**src/rtl/scene_cache_pkg.sv**
```systemverilog
// Shared types and widths for the scene cache: sphere record, FSM states.
package scene_cache_pkg;

    localparam int unsigned COORD_W = 12;
    localparam int unsigned COLOR_W = 8;
    localparam int unsigned IDX_W   = 8;
    localparam int unsigned CNT_W   = 8;

    typedef struct packed {
        logic signed [COORD_W-1:0] cx;
        logic signed [COORD_W-1:0] cy;
        logic signed [COORD_W-1:0] cz;
        logic signed [COORD_W-1:0] radius;
        logic        [COLOR_W-1:0] color_r;
        logic        [COLOR_W-1:0] color_g;
        logic        [COLOR_W-1:0] color_b;
        logic signed [COORD_W-1:0] reflectivity;
    } sphere_t;

    typedef enum logic [1:0] {
        ST_IDLE = 2'd0,
        ST_REQ  = 2'd1,
        ST_RECV = 2'd2,
        ST_FIN  = 2'd3
    } state_e;

endpackage

```
**src/rtl/scene_cache_mem.sv**
```systemverilog
// Sphere entry array: one write port, one registered read port (read-before-write).
module scene_cache_mem
    import scene_cache_pkg::*;
#(
    parameter int unsigned DEPTH = 8
) (
    input  logic                     clk,
    input  logic                     rst_n,
    input  logic                     we_i,
    input  logic [$clog2(DEPTH)-1:0] wr_addr_i,
    input  sphere_t                  wr_data_i,
    input  logic [$clog2(DEPTH)-1:0] rd_addr_i,
    output sphere_t                  rd_data_o
);

    sphere_t mem_q [DEPTH];
    sphere_t rd_data_q;

    // Entry storage: deliberately not reset, stale data is masked by rd_valid.
    always_ff @(posedge clk) begin
        if (we_i) begin
            mem_q[wr_addr_i] <= wr_data_i;
        end
    end

    // Read register: samples the old contents on a same-entry write.
    always_ff @(posedge clk or negedge rst_n) begin
        if (!rst_n) begin
            rd_data_q <= '0;
        end else begin
            rd_data_q <= mem_q[rd_addr_i];
        end
    end

    assign rd_data_o = rd_data_q;

endmodule

```
**src/rtl/scene_cache.sv**
```systemverilog
// Scene cache: requests a sphere stream, stores it, and serves indexed reads.
module scene_cache
    import scene_cache_pkg::*;
#(
    parameter int unsigned DEPTH   = 8,
    parameter int unsigned TIMEOUT = 255
) (
    input  logic                      clk,
    input  logic                      rst_n,
    input  logic                      load_req,
    output logic                      start,
    input  logic                      valid,
    output logic                      ready,
    input  logic [7:0]                idx,
    input  logic                      last,
    input  logic                      done,
    input  logic signed [11:0]        cx,
    input  logic signed [11:0]        cy,
    input  logic signed [11:0]        cz,
    input  logic signed [11:0]        radius,
    input  logic [7:0]                colorR,
    input  logic [7:0]                colorG,
    input  logic [7:0]                colorB,
    input  logic signed [11:0]        reflectivity,
    output logic                      loaded,
    output logic                      busy,
    output logic [7:0]                count,
    output logic                      err_seq,
    output logic                      err_ovf,
    output logic                      err_tmo,
    input  logic [$clog2(DEPTH)-1:0]  rd_addr,
    output logic                      rd_valid,
    output logic signed [11:0]        rd_cx,
    output logic signed [11:0]        rd_cy,
    output logic signed [11:0]        rd_cz,
    output logic signed [11:0]        rd_radius,
    output logic [7:0]                rd_colorR,
    output logic [7:0]                rd_colorG,
    output logic [7:0]                rd_colorB,
    output logic signed [11:0]        rd_reflectivity
);

    localparam int unsigned AW = $clog2(DEPTH);
    localparam int unsigned TW = $clog2(TIMEOUT + 1);

    state_e             state_q, state_d;
    logic               start_q, start_d;
    logic               ready_q, ready_d;
    logic               busy_q, busy_d;
    logic               loaded_q, loaded_d;
    logic [CNT_W-1:0]   count_q, count_d;
    logic               err_seq_q, err_seq_d;
    logic               err_ovf_q, err_ovf_d;
    logic               err_tmo_q, err_tmo_d;
    logic [TW-1:0]      tmo_q, tmo_d;
    logic               rd_valid_q, rd_valid_d;
    logic               we_c;
    sphere_t            wr_rec_c;
    sphere_t            rd_rec;

    // State and registered outputs.
    always_ff @(posedge clk or negedge rst_n) begin
        if (!rst_n) begin
            state_q    <= ST_IDLE;
            start_q    <= 1'b0;
            ready_q    <= 1'b0;
            busy_q     <= 1'b0;
            loaded_q   <= 1'b0;
            count_q    <= '0;
            err_seq_q  <= 1'b0;
            err_ovf_q  <= 1'b0;
            err_tmo_q  <= 1'b0;
            tmo_q      <= '0;
            rd_valid_q <= 1'b0;
        end else begin
            state_q    <= state_d;
            start_q    <= start_d;
            ready_q    <= ready_d;
            busy_q     <= busy_d;
            loaded_q   <= loaded_d;
            count_q    <= count_d;
            err_seq_q  <= err_seq_d;
            err_ovf_q  <= err_ovf_d;
            err_tmo_q  <= err_tmo_d;
            tmo_q      <= tmo_d;
            rd_valid_q <= rd_valid_d;
        end
    end

    // Next-state, bookkeeping and write-enable decode.
    always_comb begin
        state_d    = state_q;
        loaded_d   = loaded_q;
        count_d    = count_q;
        err_seq_d  = err_seq_q;
        err_ovf_d  = err_ovf_q;
        err_tmo_d  = err_tmo_q;
        tmo_d      = tmo_q;
        we_c       = 1'b0;
        start_d    = 1'b0;
        ready_d    = 1'b0;
        busy_d     = 1'b0;
        rd_valid_d = loaded_q && (CNT_W'(rd_addr) < count_q);

        unique case (state_q)
            ST_IDLE: begin
                if (load_req) begin
                    state_d   = ST_REQ;
                    loaded_d  = 1'b0;
                    count_d   = '0;
                    err_seq_d = 1'b0;
                    err_ovf_d = 1'b0;
                    err_tmo_d = 1'b0;
                    tmo_d     = '0;
                end
            end
            ST_REQ: begin
                state_d = ST_RECV;
            end
            ST_RECV: begin
                if (valid) begin
                    tmo_d = '0;
                    if (count_q < CNT_W'(DEPTH)) begin
                        we_c = 1'b1;
                    end else begin
                        err_ovf_d = 1'b1;
                    end
                    if (idx != count_q) begin
                        err_seq_d = 1'b1;
                    end
                    if (count_q != {CNT_W{1'b1}}) begin
                        count_d = count_q + CNT_W'(1);
                    end
                end else begin
                    tmo_d = tmo_q + TW'(1);
                end
                if (last || done) begin
                    state_d = ST_FIN;
                end else if (!valid && (tmo_q + TW'(1) == TW'(TIMEOUT))) begin
                    err_tmo_d = 1'b1;
                    loaded_d  = 1'b0;
                    state_d   = ST_IDLE;
                end
            end
            ST_FIN: begin
                if (!err_tmo_q) begin
                    loaded_d = 1'b1;
                end
                state_d = ST_IDLE;
            end
            default: state_d = ST_IDLE;
        endcase

        start_d = (state_d == ST_REQ);
        ready_d = (state_d == ST_RECV);
        busy_d  = start_d || ready_d;
    end

    // Pack the incoming record for the array.
    always_comb begin
        wr_rec_c              = '0;
        wr_rec_c.cx           = cx;
        wr_rec_c.cy           = cy;
        wr_rec_c.cz           = cz;
        wr_rec_c.radius       = radius;
        wr_rec_c.color_r      = colorR;
        wr_rec_c.color_g      = colorG;
        wr_rec_c.color_b      = colorB;
        wr_rec_c.reflectivity = reflectivity;
    end

    scene_cache_mem #(
        .DEPTH (DEPTH)
    ) u_mem (
        .clk       (clk),
        .rst_n     (rst_n),
        .we_i      (we_c),
        .wr_addr_i (idx[AW-1:0]),
        .wr_data_i (wr_rec_c),
        .rd_addr_i (rd_addr),
        .rd_data_o (rd_rec)
    );

    assign start           = start_q;
    assign ready           = ready_q;
    assign busy            = busy_q;
    assign loaded          = loaded_q;
    assign count           = count_q;
    assign err_seq         = err_seq_q;
    assign err_ovf         = err_ovf_q;
    assign err_tmo         = err_tmo_q;
    assign rd_valid        = rd_valid_q;
    assign rd_cx           = rd_rec.cx;
    assign rd_cy           = rd_rec.cy;
    assign rd_cz           = rd_rec.cz;
    assign rd_radius       = rd_rec.radius;
    assign rd_colorR       = rd_rec.color_r;
    assign rd_colorG       = rd_rec.color_g;
    assign rd_colorB       = rd_rec.color_b;
    assign rd_reflectivity = rd_rec.reflectivity;

endmodule

```
**config.mk**
```make
export PLATFORM = asap7
export DESIGN_NAME = scene_cache
export DESIGN_NICKNAME = d
export VERILOG_FILES = /design/src/rtl/scene_cache_pkg.sv /design/src/rtl/scene_cache_mem.sv /design/src/rtl/scene_cache.sv
export SDC_FILE = /design/constraint.sdc
export NUM_CORES = 1
export LEC_CHECK = 0
export BUFFER_PORTS_ARGS = -buffer_cell BUFx4_ASAP7_75t_R
export CAP_MARGIN = 20
export CORE_ASPECT_RATIO = 0.7
export CORE_UTILIZATION = 27
export CORNER = WC
export CTS_CLUSTER_DIAMETER = 10
export DETAILED_ROUTE_END_ITERATION = 8
export GPL_TIMING_DRIVEN = 0
export PLACE_DENSITY_LB_ADDON = 0.2
export SKIP_CTS_REPAIR_TIMING = 1
export SLEW_MARGIN = 20
export SYNTH_ARGS = -nofsm -noshare
export SYNTH_HDL_FRONTEND = slang
export SYNTH_SLANG_ARGS = --single-unit
```
**constraint.sdc**
```tcl
# times in ps, capacitances in fF
create_clock -name clk -period 1000 [get_ports clk]
set_clock_uncertainty 20 [all_clocks]
set_input_delay 200 -clock clk [delete_from_list [all_inputs] [get_ports clk]]
set_output_delay 200 -clock clk [all_outputs]
set_load 0.5 [all_outputs]
```
**asap7_excerpts/config.mk**
```make
# Excerpt of asap7/config.mk
# A value set with ?= is a default, which the design's own settings replace.
export DONT_USE_CELLS          = *x1p*_ASAP7* *xp*_ASAP7*
export DONT_USE_CELLS          += SDF* ICG*
export MIN_ROUTING_LAYER       ?= M2
export MIN_CLK_ROUTING_LAYER   ?= M4
export MAX_ROUTING_LAYER       ?= M7
```
**asap7_excerpts/tech.lef**
```lef
# Excerpt of asap7/lef/asap7_tech_1x_201209.lef
LAYER M2
  TYPE ROUTING ;
  DIRECTION HORIZONTAL ;
  WIDTH 0.018 ;
  PITCH 0.045 0.036 ;
END M2
LAYER M3
  TYPE ROUTING ;
  DIRECTION VERTICAL ;
  PITCH 0.036 ;
  WIDTH 0.018 ;
END M3
LAYER M4
  TYPE ROUTING ;
  DIRECTION HORIZONTAL ;
  PITCH 0.048 ;
  WIDTH 0.024 ;
END M4
LAYER M5
  TYPE ROUTING ;
  DIRECTION VERTICAL ;
  PITCH 0.048 ;
  WIDTH 0.024 ;
END M5
LAYER M6
  TYPE ROUTING ;
  DIRECTION HORIZONTAL ;
  PITCH 0.064 ;
  WIDTH 0.032 ;
END M6
LAYER M7
  TYPE ROUTING ;
  DIRECTION VERTICAL ;
  PITCH 0.064 ;
  WIDTH 0.032 ;
  TYPE ROUTING ;
  DIRECTION VERTICAL ;
END M7
# Excerpt of asap7/lef/asap7sc7p5t_28_R_1x_220121a.lef
SITE asap7sc7p5t
  CLASS CORE ;
  SIZE 0.054 BY 0.270 ;
END asap7sc7p5t
```
**asap7_excerpts/setRC.tcl**
```tcl
# Excerpt of asap7/setRC.tcl
# kohm/um and fF/um, for estimates until the routed wires are extracted.
set_layer_rc -layer M2 -resistance 4.62311E-02 -capacitance 1.84542E-01
set_layer_rc -layer M3 -resistance 3.63251E-02 -capacitance 1.53955E-01
set_layer_rc -layer M4 -resistance 2.03083E-02 -capacitance 1.89434E-01
set_layer_rc -layer M5 -resistance 1.93005E-02 -capacitance 1.71593E-01
set_layer_rc -layer M6 -resistance 1.18619E-02 -capacitance 1.76146E-01
set_layer_rc -layer M7 -resistance 1.25311E-02 -capacitance 1.47030E-01
set_wire_rc -signal -resistance 3.23151E-02 -capacitance 1.73323E-01
set_wire_rc -clock -resistance 5.13971E-02 -capacitance 1.44549E-01
```
**asap7_excerpts/cells.lib**
```liberty
/* An excerpt, not the whole library; the values are those that the flow read. It holds, for a
   selection of cell families, the type with the most total area after synthesis of the first run.
   It also covers part of the worst setup path after layout of the first run. Delay tables are given
   for some arcs of that path. Further tables are examples, with their first few index points only.
   All files have the units and conditions of the first. Everything else is left out. */
/* asap7/lib/NLDM/asap7sc7p5t_AO_RVT_SS_nldm_211120.lib.gz */
library (asap7sc7p5t_AO_RVT_SS_nldm_211120) {
  delay_model : table_lookup;
  capacitive_load_unit (1,ff);
  leakage_power_unit : "1pW";
  time_unit : "1ps";
  voltage_unit : "1V";
  nom_temperature : 100;
  nom_voltage : 0.63;
  operating_conditions (PVT_0P63V_100C) {
    process : 1;
    temperature : 100;
    voltage : 0.63;
  }
  power_lut_template (power_template_7x7_x1) {
    variable_1 : input_transition_time;
    variable_2 : total_output_net_capacitance;
  }
  cell (AO21x1_ASAP7_75t_R) {
    area : 0.08748;
    leakage_power () {
      value : 1595.57;
    }
    pin (Y) {
      direction : output;
      function : "(A1 * A2) + (B)";
      max_capacitance : 46.08;
      internal_power () {
        related_pin : "B";
        when : "(!A1 * !A2)";
        rise_power (power_template_7x7_x1) {
          index_1 ("5, 10, 20");
          index_2 ("0.72, 1.44");
          values ( \
            "0.0825674, 0.085276", \
            "0.0801757, 0.0829891", \
            "0.0757783, 0.0782676" \
          );
        }
      }
    }
    pin (A1) {
      direction : input;
      capacitance : 0.514506;
    }
    pin (A2) {
      direction : input;
      capacitance : 0.528252;
    }
    pin (B) {
      direction : input;
      capacitance : 0.529141;
    }
  }
}
/* asap7/lib/NLDM/asap7sc7p5t_INVBUF_RVT_SS_nldm_220122.lib.gz */
library (asap7sc7p5t_INVBUF_RVT_SS_nldm_211120) {
  lu_table_template (delay_template_7x7_x1) {
    variable_1 : input_net_transition;
    variable_2 : total_output_net_capacitance;
  }
  cell (BUFx3_ASAP7_75t_R) {
    area : 0.08748;
    pin (Y) {
      direction : output;
      function : "A";
      max_capacitance : 92.16;
      timing () {
        related_pin : "A";
        timing_sense : positive_unate;
        timing_type : combinational;
        cell_rise (delay_template_7x7_x1) {
          index_1 ("5, 10, 20, 40, 80, 160, 320");
          index_2 ("1.44, 2.88, 5.76, 11.52, 23.04, 46.08, 92.16");
          values ( \
            "21.6123, 25.3873, 32.0785, 44.7256, 69.5331, 118.873, 217.384", \
            "23.3848, 27.1437, 33.8478, 46.5008, 71.3093, 120.657, 219.173", \
            "27.1431, 30.8771, 37.5719, 50.2205, 75.0318, 124.384, 222.905", \
            "33.8486, 37.6256, 44.2903, 56.9299, 81.7746, 131.14, 229.669", \
            "43.5504, 47.4832, 54.324, 67.0602, 91.8163, 141.166, 239.709", \
            "57.0291, 61.3566, 68.4197, 81.1013, 105.991, 155.123, 253.688", \
            "75.1665, 80.082, 87.7301, 100.672, 125.284, 174.562, 273.628" \
          );
        }
      }
    }
    pin (A) {
      direction : input;
      capacitance : 0.587707;
    }
  }
}
/* asap7/lib/NLDM/asap7sc7p5t_OA_RVT_SS_nldm_211120.lib.gz */
library (asap7sc7p5t_OA_RVT_SS_nldm_211120) {
  cell (OA211x2_ASAP7_75t_R) {
    area : 0.11664;
    leakage_power () {
      value : 2244.72;
    }
    pin (Y) {
      direction : output;
      function : "(A1 * B * C) + (A2 * B * C)";
      max_capacitance : 92.16;
    }
    pin (A1) {
      direction : input;
      capacitance : 0.452518;
    }
    pin (A2) {
      direction : input;
      capacitance : 0.481403;
    }
    pin (B) {
      direction : input;
      capacitance : 0.364942;
    }
    pin (C) {
      direction : input;
      capacitance : 0.375156;
    }
  }
}
/* asap7/lib/NLDM/asap7sc7p5t_SEQ_RVT_SS_nldm_220123.lib */
library (asap7sc7p5t_SEQ_RVT_SS_nldm_220123) {
  lu_table_template (delay_template_7x7) {
    variable_1 : input_net_transition;
    variable_2 : total_output_net_capacitance;
  }
  power_lut_template (passive_power_template_7x1) {
    variable_1 : input_transition_time;
  }
  cell (DFFASRHQNx1_ASAP7_75t_R) {
    area : 0.37908;
    pin (QN) {
      direction : output;
      function : "IQN";
      max_capacitance : 46.08;
      timing () {
        related_pin : "CLK";
        timing_sense : non_unate;
        timing_type : rising_edge;
        cell_rise (delay_template_7x7) {
          index_1 ("5, 10, 20, 40, 80, 160, 320");
          index_2 ("0.72, 1.44, 2.88, 5.76, 11.52, 23.04, 46.08");
          values ( \
            "75.4111, 83.5419, 97.0244, 119.339, 158.132, 232.379, 380.235", \
            "77.2531, 85.3986, 98.8772, 121.191, 159.987, 234.236, 382.081", \
            "80.9714, 89.1247, 102.605, 124.919, 163.711, 237.961, 385.814", \
            "87.9139, 96.0466, 109.524, 131.846, 170.7, 245.036, 392.446", \
            "98.813, 106.946, 120.426, 142.748, 181.592, 255.913, 403.476", \
            "114.235, 122.371, 135.837, 158.144, 196.988, 271.286, 418.959", \
            "135.732, 143.872, 157.338, 179.663, 218.5, 292.651, 440.443" \
          );
        }
      }
    }
    pin (CLK) {
      direction : input;
      capacitance : 0.433982;
    }
    pin (D) {
      direction : input;
      capacitance : 0.527811;
    }
    pin (RESETN) {
      direction : input;
      capacitance : 0.704025;
    }
    pin (SETN) {
      direction : input;
      capacitance : 1.02641;
    }
    ff (IQN,IQNN) {
      clear : "!SETN";
      clocked_on : "CLK";
      next_state : "!D";
      preset : "!RESETN";
    }
  }
  cell (DFFHQNx1_ASAP7_75t_R) {
    area : 0.2916;
    leakage_power () {
      value : 3148.24;
    }
    pin (QN) {
      direction : output;
      function : "IQN";
      max_capacitance : 46.08;
    }
    pin (CLK) {
      direction : input;
      capacitance : 0.446638;
      internal_power () {
        when : "(!D * !QN)";
        fall_power (passive_power_template_7x1) {
          index_1 ("5, 10");
          values ( \
            "0.451302, 0.449199" \
          );
        }
      }
    }
    pin (D) {
      direction : input;
      capacitance : 0.524726;
    }
    ff (IQN,IQNN) {
      clocked_on : "CLK";
      next_state : "!D";
    }
  }
}
/* asap7/lib/NLDM/asap7sc7p5t_SIMPLE_RVT_SS_nldm_211120.lib.gz */
library (asap7sc7p5t_SIMPLE_RVT_SS_nldm_211120) {
  lu_table_template (delay_template_7x7_x1) {
    variable_1 : input_net_transition;
    variable_2 : total_output_net_capacitance;
  }
  cell (AND5x1_ASAP7_75t_R) {
    area : 0.11664;
    pin (Y) {
      direction : output;
      function : "(A * B * C * D * E)";
      max_capacitance : 368.64;
      timing () {
        related_pin : "E";
        timing_sense : positive_unate;
        timing_type : combinational;
        cell_rise (delay_template_7x7_x1) {
          index_1 ("5, 10, 20, 40, 80, 160, 320");
          index_2 ("5.76, 11.52, 23.04, 46.08, 92.16, 184.32, 368.64");
          values ( \
            "91.6368, 129.437, 203.355, 350.643, 645.003, 1233.55, 2410.62", \
            "92.8957, 130.662, 204.585, 351.874, 646.231, 1234.78, 2411.87", \
            "94.8604, 132.645, 206.566, 353.867, 648.223, 1236.77, 2413.87", \
            "98.1136, 135.908, 209.819, 357.122, 651.484, 1240.07, 2417.12", \
            "103.575, 141.381, 215.307, 362.603, 656.965, 1245.71, 2422.61", \
            "111.814, 150.005, 224.008, 371.297, 665.722, 1254.22, 2431.3", \
            "123.798, 162.302, 236.694, 384.2, 678.532, 1267.09, 2444.22" \
          );
        }
      }
    }
    pin (A) {
      direction : input;
      capacitance : 0.481024;
    }
    pin (B) {
      direction : input;
      capacitance : 0.433086;
    }
    pin (C) {
      direction : input;
      capacitance : 0.431762;
    }
    pin (D) {
      direction : input;
      capacitance : 0.431474;
    }
    pin (E) {
      direction : input;
      capacitance : 0.469494;
    }
  }
  cell (NAND2x1_ASAP7_75t_R) {
    area : 0.08748;
    leakage_power () {
      value : 1019.9;
    }
    pin (Y) {
      direction : output;
      function : "(!A) + (!B)";
      max_capacitance : 46.08;
    }
    pin (A) {
      direction : input;
      capacitance : 0.924899;
    }
    pin (B) {
      direction : input;
      capacitance : 0.924444;
    }
  }
  cell (NOR2x1_ASAP7_75t_R) {
    area : 0.08748;
    leakage_power () {
      value : 1352.53;
    }
    pin (Y) {
      direction : output;
      function : "(!A * !B)";
      max_capacitance : 46.08;
    }
    pin (A) {
      direction : input;
      capacitance : 0.940205;
    }
    pin (B) {
      direction : input;
      capacitance : 0.955654;
    }
  }
}
```
[The excerpt's cells in the synthesized netlist of the first run]
Instances and area
  DFFHQNx1: number 672, area of all instances 195.955 um^2
  AO21x1: number 766, area of all instances 67.010 um^2
  NOR2x1: number 678, area of all instances 59.311 um^2
  DFFASRHQNx1: number 110, area of all instances 41.699 um^2
  OA211x2: number 254, area of all instances 29.627 um^2
  NAND2x1: number 258, area of all instances 22.570 um^2
  BUFx3: number 77, area of all instances 6.736 um^2
  AND5x1: number 2, area of all instances 0.233 um^2
  other types (25): number 994, area of all instances 80.496 um^2
  all cells: number 3811, area of all instances 503.637 um^2

[Cell delays on the worst setup path of the routed design of the first run]
With extracted wires. A load is pins plus wire; the timer also models wire resistance, so a delay can differ from the table's value at that load.
Start of the path
  path type: flip-flop to flip-flop
  launch clock arrival: 123.7 ps
Arc by arc
  DFFASRHQNx1: arc CLK -> QN, edges rise -> rise, wire delay to the input 0.0 ps, slew at the input 19.9 ps, output load 6.30 fF, arc delay 128.1 ps
  AND5x2: arc B -> Y, edges rise -> rise, wire delay to the input 0.7 ps, slew at the input 111.0 ps, output load 4.28 fF, arc delay 83.6 ps
  AND5x1: arc E -> Y, edges rise -> rise, wire delay to the input 1.0 ps, slew at the input 47.2 ps, output load 2.66 fF, arc delay 78.6 ps
  AND2x2: arc A -> Y, edges rise -> rise, wire delay to the input 0.5 ps, slew at the input 52.8 ps, output load 6.44 fF, arc delay 56.5 ps
  BUFx3: arc A -> Y, edges rise -> rise, wire delay to the input 3.3 ps, slew at the input 56.7 ps, output load 20.15 fF, arc delay 72.4 ps
  BUFx2: arc A -> Y, edges rise -> rise, wire delay to the input 18.0 ps, slew at the input 122.6 ps, output load 7.38 fF, arc delay 74.7 ps
  AO21x1: arc A2 -> Y, edges rise -> rise, wire delay to the input 1.3 ps, slew at the input 62.1 ps, output load 0.64 fF, arc delay 38.3 ps
At the end point
  arrival time: 680.7 ps
  required time: 1079.1 ps
  path slack: 398.4 ps

==> results.sh, run 1 <==
export IMPL_grt_pass1_wl_mm=19.04
export IMPL_insertion_delay_ps=126
export IMPL_grt_usage_pct=7.688
export IMPL_setup_violations=0
export IMPL_hold_viol_final=0
export IMPL_drtIter0Drc=655
export IMPL_maxCapViolCount=0
export IMPL_syn_to_final_growth_pct=12.62
export IMPL_rsz0062_at_grt="no"
export IMPL_dp_hpwl_mm=9.787
export IMPL_swShare_pct=27.15
export IMPL_grt_overflow=0
export IMPL_hold_path_class="input port to asynchronous set/reset pin"
export IMPL_final_util_pct=30.63
export IMPL_wl_m2_mm=6.995
export IMPL_design_area_um2=567.2
export IMPL_synth_area_um2=503.6
export IMPL_start_util_pct=27.20
export IMPL_clock_fmax_mhz=1662
export IMPL_drt_total_wl_mm=13.52
export IMPL_power_frac_clock_pct=21.2
export IMPL_endpoint_kind="flop"
export IMPL_timing_rr_start="count[4]$_DFFE_PN0P_"
export IMPL_synthArstFlopShare_pct=14.07
export IMPL_status="finished, final reports clean"
export IMPL_drive_above_1_share_pct=24.47
export IMPL_post_route_drc_count=0
export IMPL_tightest_slew_ps=170.5
export IMPL_htreeDepth=2
export IMPL_fin_nets=4272
export IMPL_core_um2=1852
export IMPL_synth_top_area_share_pct=38.91
export IMPL_dpl_instance_area_um2=541.2
export IMPL_clockRootBuffer="BUFx16f"
export IMPL_num_fill_cells=8720
export IMPL_clk_pin_slew_ps=23
export IMPL_via_per_inst=7.310
export IMPL_fp_dieW_um=53.62
export IMPL_io_buffers=199
export IMPL_clk_path_buf_depth=3
export IMPL_slew_headroom_pct=46.71
export IMPL_startpoint_type="flop"
export IMPL_fin_setup_tns_ps=0
export IMPL_die_area_um2=2045
export IMPL_synth_commonest_cells="AO21x1, NOR2x1, DFFHQNx1"
export IMPL_std_cell_rows=133
export IMPL_grt_pass1_vias=28970
export IMPL_ant_nets=0
export IMPL_grt_max_degree=41
export IMPL_reg2reg_to="u_mem.mem_q[0][55]$_DFFE_PP_"
export IMPL_fin_cells=4607
export IMPL_p_leak_uw=6.415
export IMPL_insertedDiodeCount=0
export IMPL_synth_most_common_cell="AO21x1"
export IMPL_pin_count=201
export IMPL_cts_tree="built"
export IMPL_whs_ps=62.67
export IMPL_die_y_um=38.14
export IMPL_syn_inst=3811
export IMPL_wl_per_cell_um=2.935
export IMPL_maxSlewViolCount=0
export IMPL_dr_pass1_iters=4
export IMPL_routed_wl_m4_um=727
export IMPL_yosysWarningCount=1
export IMPL_rr_worst_depth=6
export IMPL_ys_flop_type="DFFHQNx1"
export IMPL_p_switching_uw=890.6
export IMPL_cts_buffers=48
export IMPL_cp_arrival_ps=681
export IMPL_yosysSeqAreaShare_pct=47.19
export IMPL_yosysTopAreaCell="DFFHQNx1"
export IMPL_reg2reg_slack_ps=398
export IMPL_crit_path_max_fanout=10
export IMPL_synth_seq_cells=782
export IMPL_peakVddDrop_mv=1.706
export IMPL_critPathKind="flop to flop"
export IMPL_via_count=33680
export IMPL_cp_required_ps=1079
export IMPL_wl_m3_mm=5.479
export IMPL_min_period_ps=601.6
export IMPL_place_inst=4522
export IMPL_gp_congestion=0.5532
export IMPL_cts_sinks=782
export IMPL_power_internal_uw=2383
export IMPL_synth_area_leaders="DFFHQNx1, AO21x1, NOR2x1"
export IMPL_power_density_nw_per_um2=5783
export IMPL_synth_area_per_cell_um2=0.1322
export IMPL_p_seq_share_pct=48.7
export IMPL_combPwrFrac_pct=30.1
export IMPL_synth_cell_types=33
export IMPL_post_route_period_util_pct=60.16
## sequential cells by signal, indices dropped and copies added (netlist names)
signal	count
busy	1
count	8
err_ovf	1
err_seq	1
err_tmo	1
loaded	1
rd_valid	1
ready	1
start	1
state_q	2
tmo_q	8
u_mem.mem_q	672
u_mem.rd_data_o	84
## placed cells by master, fill, tap and decap left out, types with 3 or more instances in the layout
master | netlist | final
AO21x1 | 766 | 766
NOR2x1 | 678 | 678
DFFHQNx1 | 672 | 672
INVx1 | 366 | 367
NAND2x1 | 258 | 258
OA211x2 | 254 | 254
BUFx4 | 0 | 198
BUFx2 | 155 | 165
DFFASRHQNx1 | 110 | 110
TIEHIx1 | 1 | 110
OR3x1 | 96 | 96
OA21x2 | 93 | 93
OR2x2 | 92 | 92
OAI21x1 | 91 | 91
BUFx3 | 77 | 77
BUFx24 | 0 | 46
BUFx12f | 30 | 30
BUFx6f | 18 | 18
BUFx4f | 4 | 15
AND3x1 | 12 | 12
XNOR2x2 | 8 | 8
AND2x2 | 7 | 7
BUFx16f | 0 | 6
AOI21x1 | 5 | 5
OR4x1 | 3 | 3
BUFx10 | 0 | 3
## per-layer routing
layer | share of wire [%] | track usage, %
M2 | 52 | 22.10
M3 | 41 | 13.01
M4 | 5.4 | 1.403
M5 | 2.4 | 1.317
M6 | 0 | 0
M7 | 0 | 0
## critical path: stages, from the launching register on
cell and delay, ps:
DFFASRHQNx1 128, AND5x2 84, AND5x1 79, AND2x2 57, BUFx3 72, BUFx2 75
AO21x1 38
## cells by family after synthesis
kind of cell | count (synthesis) | share of synthesized area (%)
compound gates | 1211 | 23.35
simple gates | 1155 | 20.16
flops | 782 | 47.19
buf+inv | 651 | 8.960
xor+xnor | 9 | 0.2866
fa+ha+maj | 2 | 0.05211
other cells | 1 | 0.008685
## cell type report
cell class	instances	area [um^2]	share of cell area [%]
flip-flops and latches	782	237.7	41.90
multi-input cells	2377	220.8	38.93
plain buffers	285	29.12	5.133
clock buffers	74	23.91	4.216
repair buffers	201	21.14	3.727
inverters	366	16.01	2.822
well taps	401	11.69	2.062
tie cells	110	4.811	0.8483
clock inverters	11	2.041	0.3599
## power groups by stage
stage          clock [uW]  sequential, uW  combinational, uW
6_report              695            1600                987
5_1_grt               729            1620               1050
4_1_cts               705            1600                991
3_5_place_dp            0            1620                985
3_3_place_gp            0            1620                980
2_1_floorplan           0            1600                833
## how the worst max path moves through the flow
| stage | from | end | slack [ps] |
|---|---|---|---|
| final | count[4]$_DFFE_PN0P_ | u_mem.mem_q[0][55]$_DFFE_PP_ | 398 |
| after global routing | count[4]$_DFFE_PN0P_ | u_mem.mem_q[0][54]$_DFFE_PP_ | 366 |
| after CTS | count[4]$_DFFE_PN0P_ | u_mem.mem_q[0][43]$_DFFE_PP_ | 379 |
| after detailed placement | rd_addr[0] | u_mem.rd_data_o[54]$_DFF_PN0_ | 332 |
| after global placement | rd_addr[0] | u_mem.rd_data_o[54]$_DFF_PN0_ | 332 |
| after floorplan | rd_addr[0] | u_mem.rd_data_o[33]$_DFF_PN0_ | 485 |
## metrics by stage
| stage | total power, uW | worst slack (ps) |
|---|---|---|
| after CTS | 3298 | 379.5 |
| after global routing | 3396 | 366.4 |
| final | 3280 | 398.4 |
| after floorplan | 2434 | 484.8 |
| after detailed placement | 2608 | 332.3 |
| after global placement | 2605 | 331.7 |
Power figures use the tool's default switching activity.
==> run 2, diff against run 1 <==
==> constraint.sdc (replaced) <==
# times in ps, capacitances in fF
create_clock -name clk -period 570 [get_ports clk]
set_clock_uncertainty 20 [all_clocks]
set_input_delay 114 -clock clk [delete_from_list [all_inputs] [get_ports clk]]
set_output_delay 114 -clock clk [all_outputs]
set_load 0.5 [all_outputs]
==> run 2 against run 1 <==
  * Sequential share of layout area decreased by 0.22 points
  * Final area grew 0.52%
  * Highest routed layer unchanged
  * Final cell count up 0.48%
  * Global-route usage unchanged
  * Non-clock buffer count increased by 22
  * Routed wire length grew 0.50%
  * Sequential power is 75% higher
  * Core utilization rose by 0.16 points
  * Hold slack worse by 47 ps
  * Die area stayed put
  * Clock-buffer cell count unchanged
==> results.sh, run 2 (synthesis gave the netlist of run 1 again) <==
export IMPL_syn_to_final_growth_pct=13.20
export IMPL_clk_path_buf_depth=3
export IMPL_drive_above_1_share_pct=24.88
export IMPL_ant_nets=0
export IMPL_post_route_period_util_pct=95.90
export IMPL_worst_path_max_delay_cell="DFFASRHQNx1"
export IMPL_wl_per_cell_um=2.936
export IMPL_die_area_um2=2045
export IMPL_dr_pass1_iters=4
export IMPL_top_register="u_mem.mem_q"
export IMPL_place_inst=4522
export IMPL_grt_usage_pct=7.688
export IMPL_cpMostUsedCell="BUFx3"
export IMPL_wl_m2_mm=7.028
export IMPL_fin_nets=4294
export IMPL_via_per_inst=7.313
export IMPL_dpl_instance_area_um2=541.2
export IMPL_io_buffers=199
export IMPL_core_um2=1852
export IMPL_fp_dieW_um=53.62
export IMPL_design_area_um2=570.1
export IMPL_hold_path_class="input port to asynchronous set/reset pin"
export IMPL_layout_commonest_cell="AO21x1"
export IMPL_maxCapViolCount=0
export IMPL_insertion_delay_ps=123
export IMPL_gp_congestion=0.5532
export IMPL_cp_arrival_ps=624
export IMPL_htreeDepth=2
export IMPL_wl_m3_mm=5.504
export IMPL_layout_common_cells="AO21x1, NOR2x1, DFFHQNx1"
export IMPL_endpoint_kind="flop"
export IMPL_grt_pass1_wl_mm=19.04
export IMPL_grt_max_degree=41
export IMPL_crit_path_max_fanout=10
export IMPL_clock_fmax_mhz=1829
export IMPL_p_leak_uw=6.514
export IMPL_drtIter0Drc=617
export IMPL_tightest_slew_ps=171.9
export IMPL_slew_headroom_pct=46.28
export IMPL_routed_wl_m4_um=737
export IMPL_post_route_drc_count=0
export IMPL_maxSlewViolCount=0
export IMPL_std_cell_rows=133
export IMPL_drt_total_wl_mm=13.59
export IMPL_start_util_pct=27.20
export IMPL_clockRootBuffer="BUFx16f"
export IMPL_fin_cells=4629
export IMPL_min_period_ps=546.6
export IMPL_pin_count=201
export IMPL_grt_pass1_vias=28970
export IMPL_critPathKind="flop to flop"
export IMPL_clk_pin_slew_ps=22
export IMPL_startpoint_type="flop"
export IMPL_cp_required_ps=648
export IMPL_dp_hpwl_mm=9.787
export IMPL_cts_buffers=48
export IMPL_insertedDiodeCount=0
export IMPL_slowest_delay_ps=108
export IMPL_grt_overflow=0
export IMPL_cp_cell_sequence="AND5x2 > AND5x1 > AND2x2 > BUFx3 > BUFx3 > AO21x1"
export IMPL_rsz0062_at_grt="no"
export IMPL_num_fill_cells=8741
export IMPL_largest_reg_flops=672
export IMPL_status="finished, final reports clean"
export IMPL_hold_viol_final=0
export IMPL_die_y_um=38.14
export IMPL_cts_tree="built"
export IMPL_power_density_nw_per_um2=10100
export IMPL_via_count=33850
export IMPL_cts_sinks=782
export IMPL_peakVddDrop_mv=2.988
export IMPL_setup_violations=0
-- run 2: final cells by class --
type                            instances  area, um^2  area share, %
Sequential cell                       782       237.7          41.68
Multi-Input combinational cell       2377       221.0          38.76
Buffer                                285       29.64          5.199
Clock buffer                           74       23.91          4.194
Timing Repair Buffer                  223       23.39          4.102
Inverter                              366       16.01          2.808
Tap cell                              401       11.69          2.051
Tie cell                              110       4.811         0.8439
Clock inverter                         11       2.041         0.3580
-- run 2: final timing paths --
check | cells past startpoint | from | to | slack [ps]
min | 3 | rst_n | loaded$_DFFE_PN0P_ | 15
max | 6 | count[7]$_DFFE_PN0P_ | u_mem.mem_q[4][76]$_DFFE_PP_ | 23
min reg2reg | 1 | loaded$_DFFE_PN0P_ | rd_valid$_DFF_PN0_ | 70
min in group clk | 2 | radius[2] | u_mem.mem_q[2][38]$_DFFE_PP_ | 24
max reg2reg | 6 | count[7]$_DFFE_PN0P_ | u_mem.mem_q[4][76]$_DFFE_PP_ | 23
max in group asynchronous | 4 | rst_n | u_mem.rd_data_o[54]$_DFF_PN0_ | 401
-- run 2: where the power goes --
| group | total [uW] | switching, uW | internal [uW] | leakage, uW |
|---|---|---|---|---|
| Clock | 1220 | 479 | 739 | 0.546 |
| Combinational | 1740 | 657 | 1080 | 3.52 |
| Sequential | 2800 | 428 | 2370 | 2.45 |
-- run 2: metrics by stage --
step / util (%) / setup TNS, ps / worst slack, ps / power [uW] / hold WS [ps]
final: 30.79 / 0 / 23.36 / 5757 / 15.19
after global routing: 30.79 / 0 / 1.364 / 5960 / 5.756
after CTS: 30.63 / -6345 / -50.55 / 5781 / -41.07
after detailed placement: 29.23 / -4447 / -43.47 / 4571 / 74.44
after global placement: 29.18 / -4195 / -43.84 / 4565 / 72.54
after floorplan: - / 0 / 84.79 / 4267 / 65.75
-- run 2: routing by layer --
metal | share of wire [%] | GRT usage, %
M7 | 0 | 0
M6 | 0 | 0
M5 | 2.4 | 1.317
M4 | 5.4 | 1.403
M3 | 41 | 13.01
M2 | 52 | 22.10
-- run 2: worst max-delay path: cells and delay by family, from the launching register on --
| family | cells | cell delay, ps |
|---|---|---|
| AOI/OAI and AO/OA | 1 | 37 |
| and+or+nand+nor | 3 | 219 |
| buffers and inverters | 2 | 124 |
| DFF | 1 | 108 |
==> run 3, diff against run 2 <==
--- a/config.mk
+++ b/config.mk
@@ -8,7 +8,7 @@
 export BUFFER_PORTS_ARGS = -buffer_cell BUFx4_ASAP7_75t_R
 export CAP_MARGIN = 20
 export CORE_ASPECT_RATIO = 0.7
-export CORE_UTILIZATION = 27
+export CORE_UTILIZATION = 40
 export CORNER = WC
 export CTS_CLUSTER_DIAMETER = 10
 export DETAILED_ROUTE_END_ITERATION = 8
==> run 3 against run 2 <==
  * Global-route usage grew 2.3 points
  * Critical path depth grew 2
  * Total power shrank 4.7%
  * Core utilization grew 14 points
  * Die area shrank 31%
  * Sequential share of layout area grew 0.55 points
  * Via count grew 0.22%
  * First-iteration DRC count grew 15%
  * Final area shrank 1.3%
==> results.sh, run 3 (synthesis gave the netlist of run 1 again) <==
export IMPL_status="finished, final reports clean"
export IMPL_clockRootBuffer="BUFx8"
export IMPL_largest_reg_flops=672
export IMPL_worst_path_max_delay_cell="DFFASRHQNx1"
export IMPL_insertion_delay_ps=144
export IMPL_clk_pin_slew_ps=26
export IMPL_grt_pass1_vias=28880
export IMPL_dp_hpwl_mm=8.837
export IMPL_hold_path_class="input port to flop"
export IMPL_dr_pass1_iters=4
export IMPL_grt_usage_pct=10.03
export IMPL_crit_path_max_fanout=12
export IMPL_core_um2=1246
export IMPL_wl_per_cell_um=2.652
export IMPL_post_route_period_util_pct=96.39
export IMPL_htreeDepth=2
export IMPL_fp_dieW_um=44.41
export IMPL_cp_cell_sequence="AND5x2 > AND5x2 > AND3x1 > BUFx5 > BUFx12f > BUFx12f > NOR2x1 > AO21x1"
export IMPL_syn_to_final_growth_pct=11.74
export IMPL_setup_violations=0
export IMPL_worst_slack_ps=20.59
export IMPL_cp_required_ps=678
export IMPL_die_area_um2=1407
export IMPL_via_per_inst=7.444
export IMPL_slew_headroom_pct=51.35
export IMPL_drive_above_1_share_pct=25.90
export IMPL_layout_common_cells="AO21x1, NOR2x1, DFFHQNx1"
export IMPL_grt_max_degree=44
export IMPL_io_buffers=199
export IMPL_start_util_pct=40.42
export IMPL_layout_commonest_cell="AO21x1"
export IMPL_cpLargestDelayFamily="simple AND/OR/NAND/NOR gates"
export IMPL_place_inst=4394
export IMPL_insertedDiodeCount=0
export IMPL_maxCapViolCount=0
export IMPL_cp_arrival_ps=658
export IMPL_via_count=33930
export IMPL_final_util_pct=45.17
export IMPL_grt_pass1_wl_mm=17.50
export IMPL_tightest_slew_ps=155.7
export IMPL_drt_total_wl_mm=12.09
export IMPL_startpoint_type="flop"
export IMPL_fin_cells=4558
export IMPL_ant_nets=0
export IMPL_drtIter0Drc=709
export IMPL_fin_nets=4352
export IMPL_slowest_delay_ps=98
export IMPL_hold_viol_final=0
export IMPL_gp_congestion=0.5647
export IMPL_power_uw=5485
export IMPL_die_y_um=31.69
export IMPL_min_period_ps=549.4
export IMPL_power_density_nw_per_um2=9746
export IMPL_peakVddDrop_mv=3.340
export IMPL_maxSlewViolCount=0
export IMPL_endpoint_kind="flop"
export IMPL_whs_ps=11.10
export IMPL_post_route_drc_count=0
export IMPL_cts_tree="built"
export IMPL_std_cell_rows=109
export IMPL_top_register="u_mem.mem_q"
export IMPL_pin_count=201
export IMPL_cts_buffers=43
export IMPL_place_ws_ps=-6.046
export IMPL_crit_buf_inv=3
export IMPL_p_leak_uw=6.367
export IMPL_clk_path_buf_depth=3
export IMPL_clock_fmax_mhz=1820
export IMPL_grt_overflow=0
export IMPL_cts_sinks=782
export IMPL_critPathKind="flop to flop"
run 3: cell types whose count changed in the layout (fill, tap and decap cells not counted), sizes merged:
cell / change
BUF: +55
CKINVDC: -3
INV: +5
run 3: layout make-up:
class | count | area [um^2]
buffer | 285 | 29.34
clock buffer | 66 | 16.97
clock inverter | 13 | 1.254
fill | 6375 | 683.2
inverter | 366 | 16.01
multi-input combinational | 2377 | 221.0
sequential | 782 | 237.7
tap | 273 | 7.961
tie | 110 | 4.811
timing repair buffer | 286 | 27.79
run 3: path summary, 6_finish.rpt:
kind / start / endpoint / slack, ps / cells past startpoint
worst max-delay path: count[7]$_DFFE_PN0P_ / u_mem.mem_q[1][74]$_DFFE_PP_ / 21 / 8
worst min-delay path: cz[7] / u_mem.mem_q[2][55]$_DFFE_PP_ / 11 / 2
worst max register to register: count[7]$_DFFE_PN0P_ / u_mem.mem_q[1][74]$_DFFE_PP_ / 21 / 8
worst min register to register: loaded$_DFFE_PN0P_ / rd_valid$_DFF_PN0_ / 71 / 1
max in group asynchronous: rst_n / u_mem.rd_data_o[28]$_DFF_PN0_ / 432 / 4
min in group asynchronous: rst_n / u_mem.rd_data_o[69]$_DFF_PN0_ / 29 / 4
run 3: where the power goes:
group	switching, uW	internal [uW]	leakage [uW]
Clock	448	493	0.378
Sequential	429	2370	2.45
Combinational	659	1080	3.54
run 3: metal layers:
layer / wire length, um / global-route usage (%) / vias up
M7: 0 / 0 / -
M4: 1034 / 1.956 / 191
M3: 4860 / 16.60 / 1702
M6: 3 / 0 / 0
M5: 257 / 1.691 / 2
M2: 5930 / 29.36 / 18850
M1: - / - / 13190
run 3: per-stage QoR:
step / cell area (um^2) / TNS, ps
after floorplan: 508.4 / 0
after global placement: 536.7 / -50.38
after detailed placement: 537.6 / -75.66
after CTS: 555.8 / -1196
after global routing: 562.8 / -1.726
final: 562.8 / 0
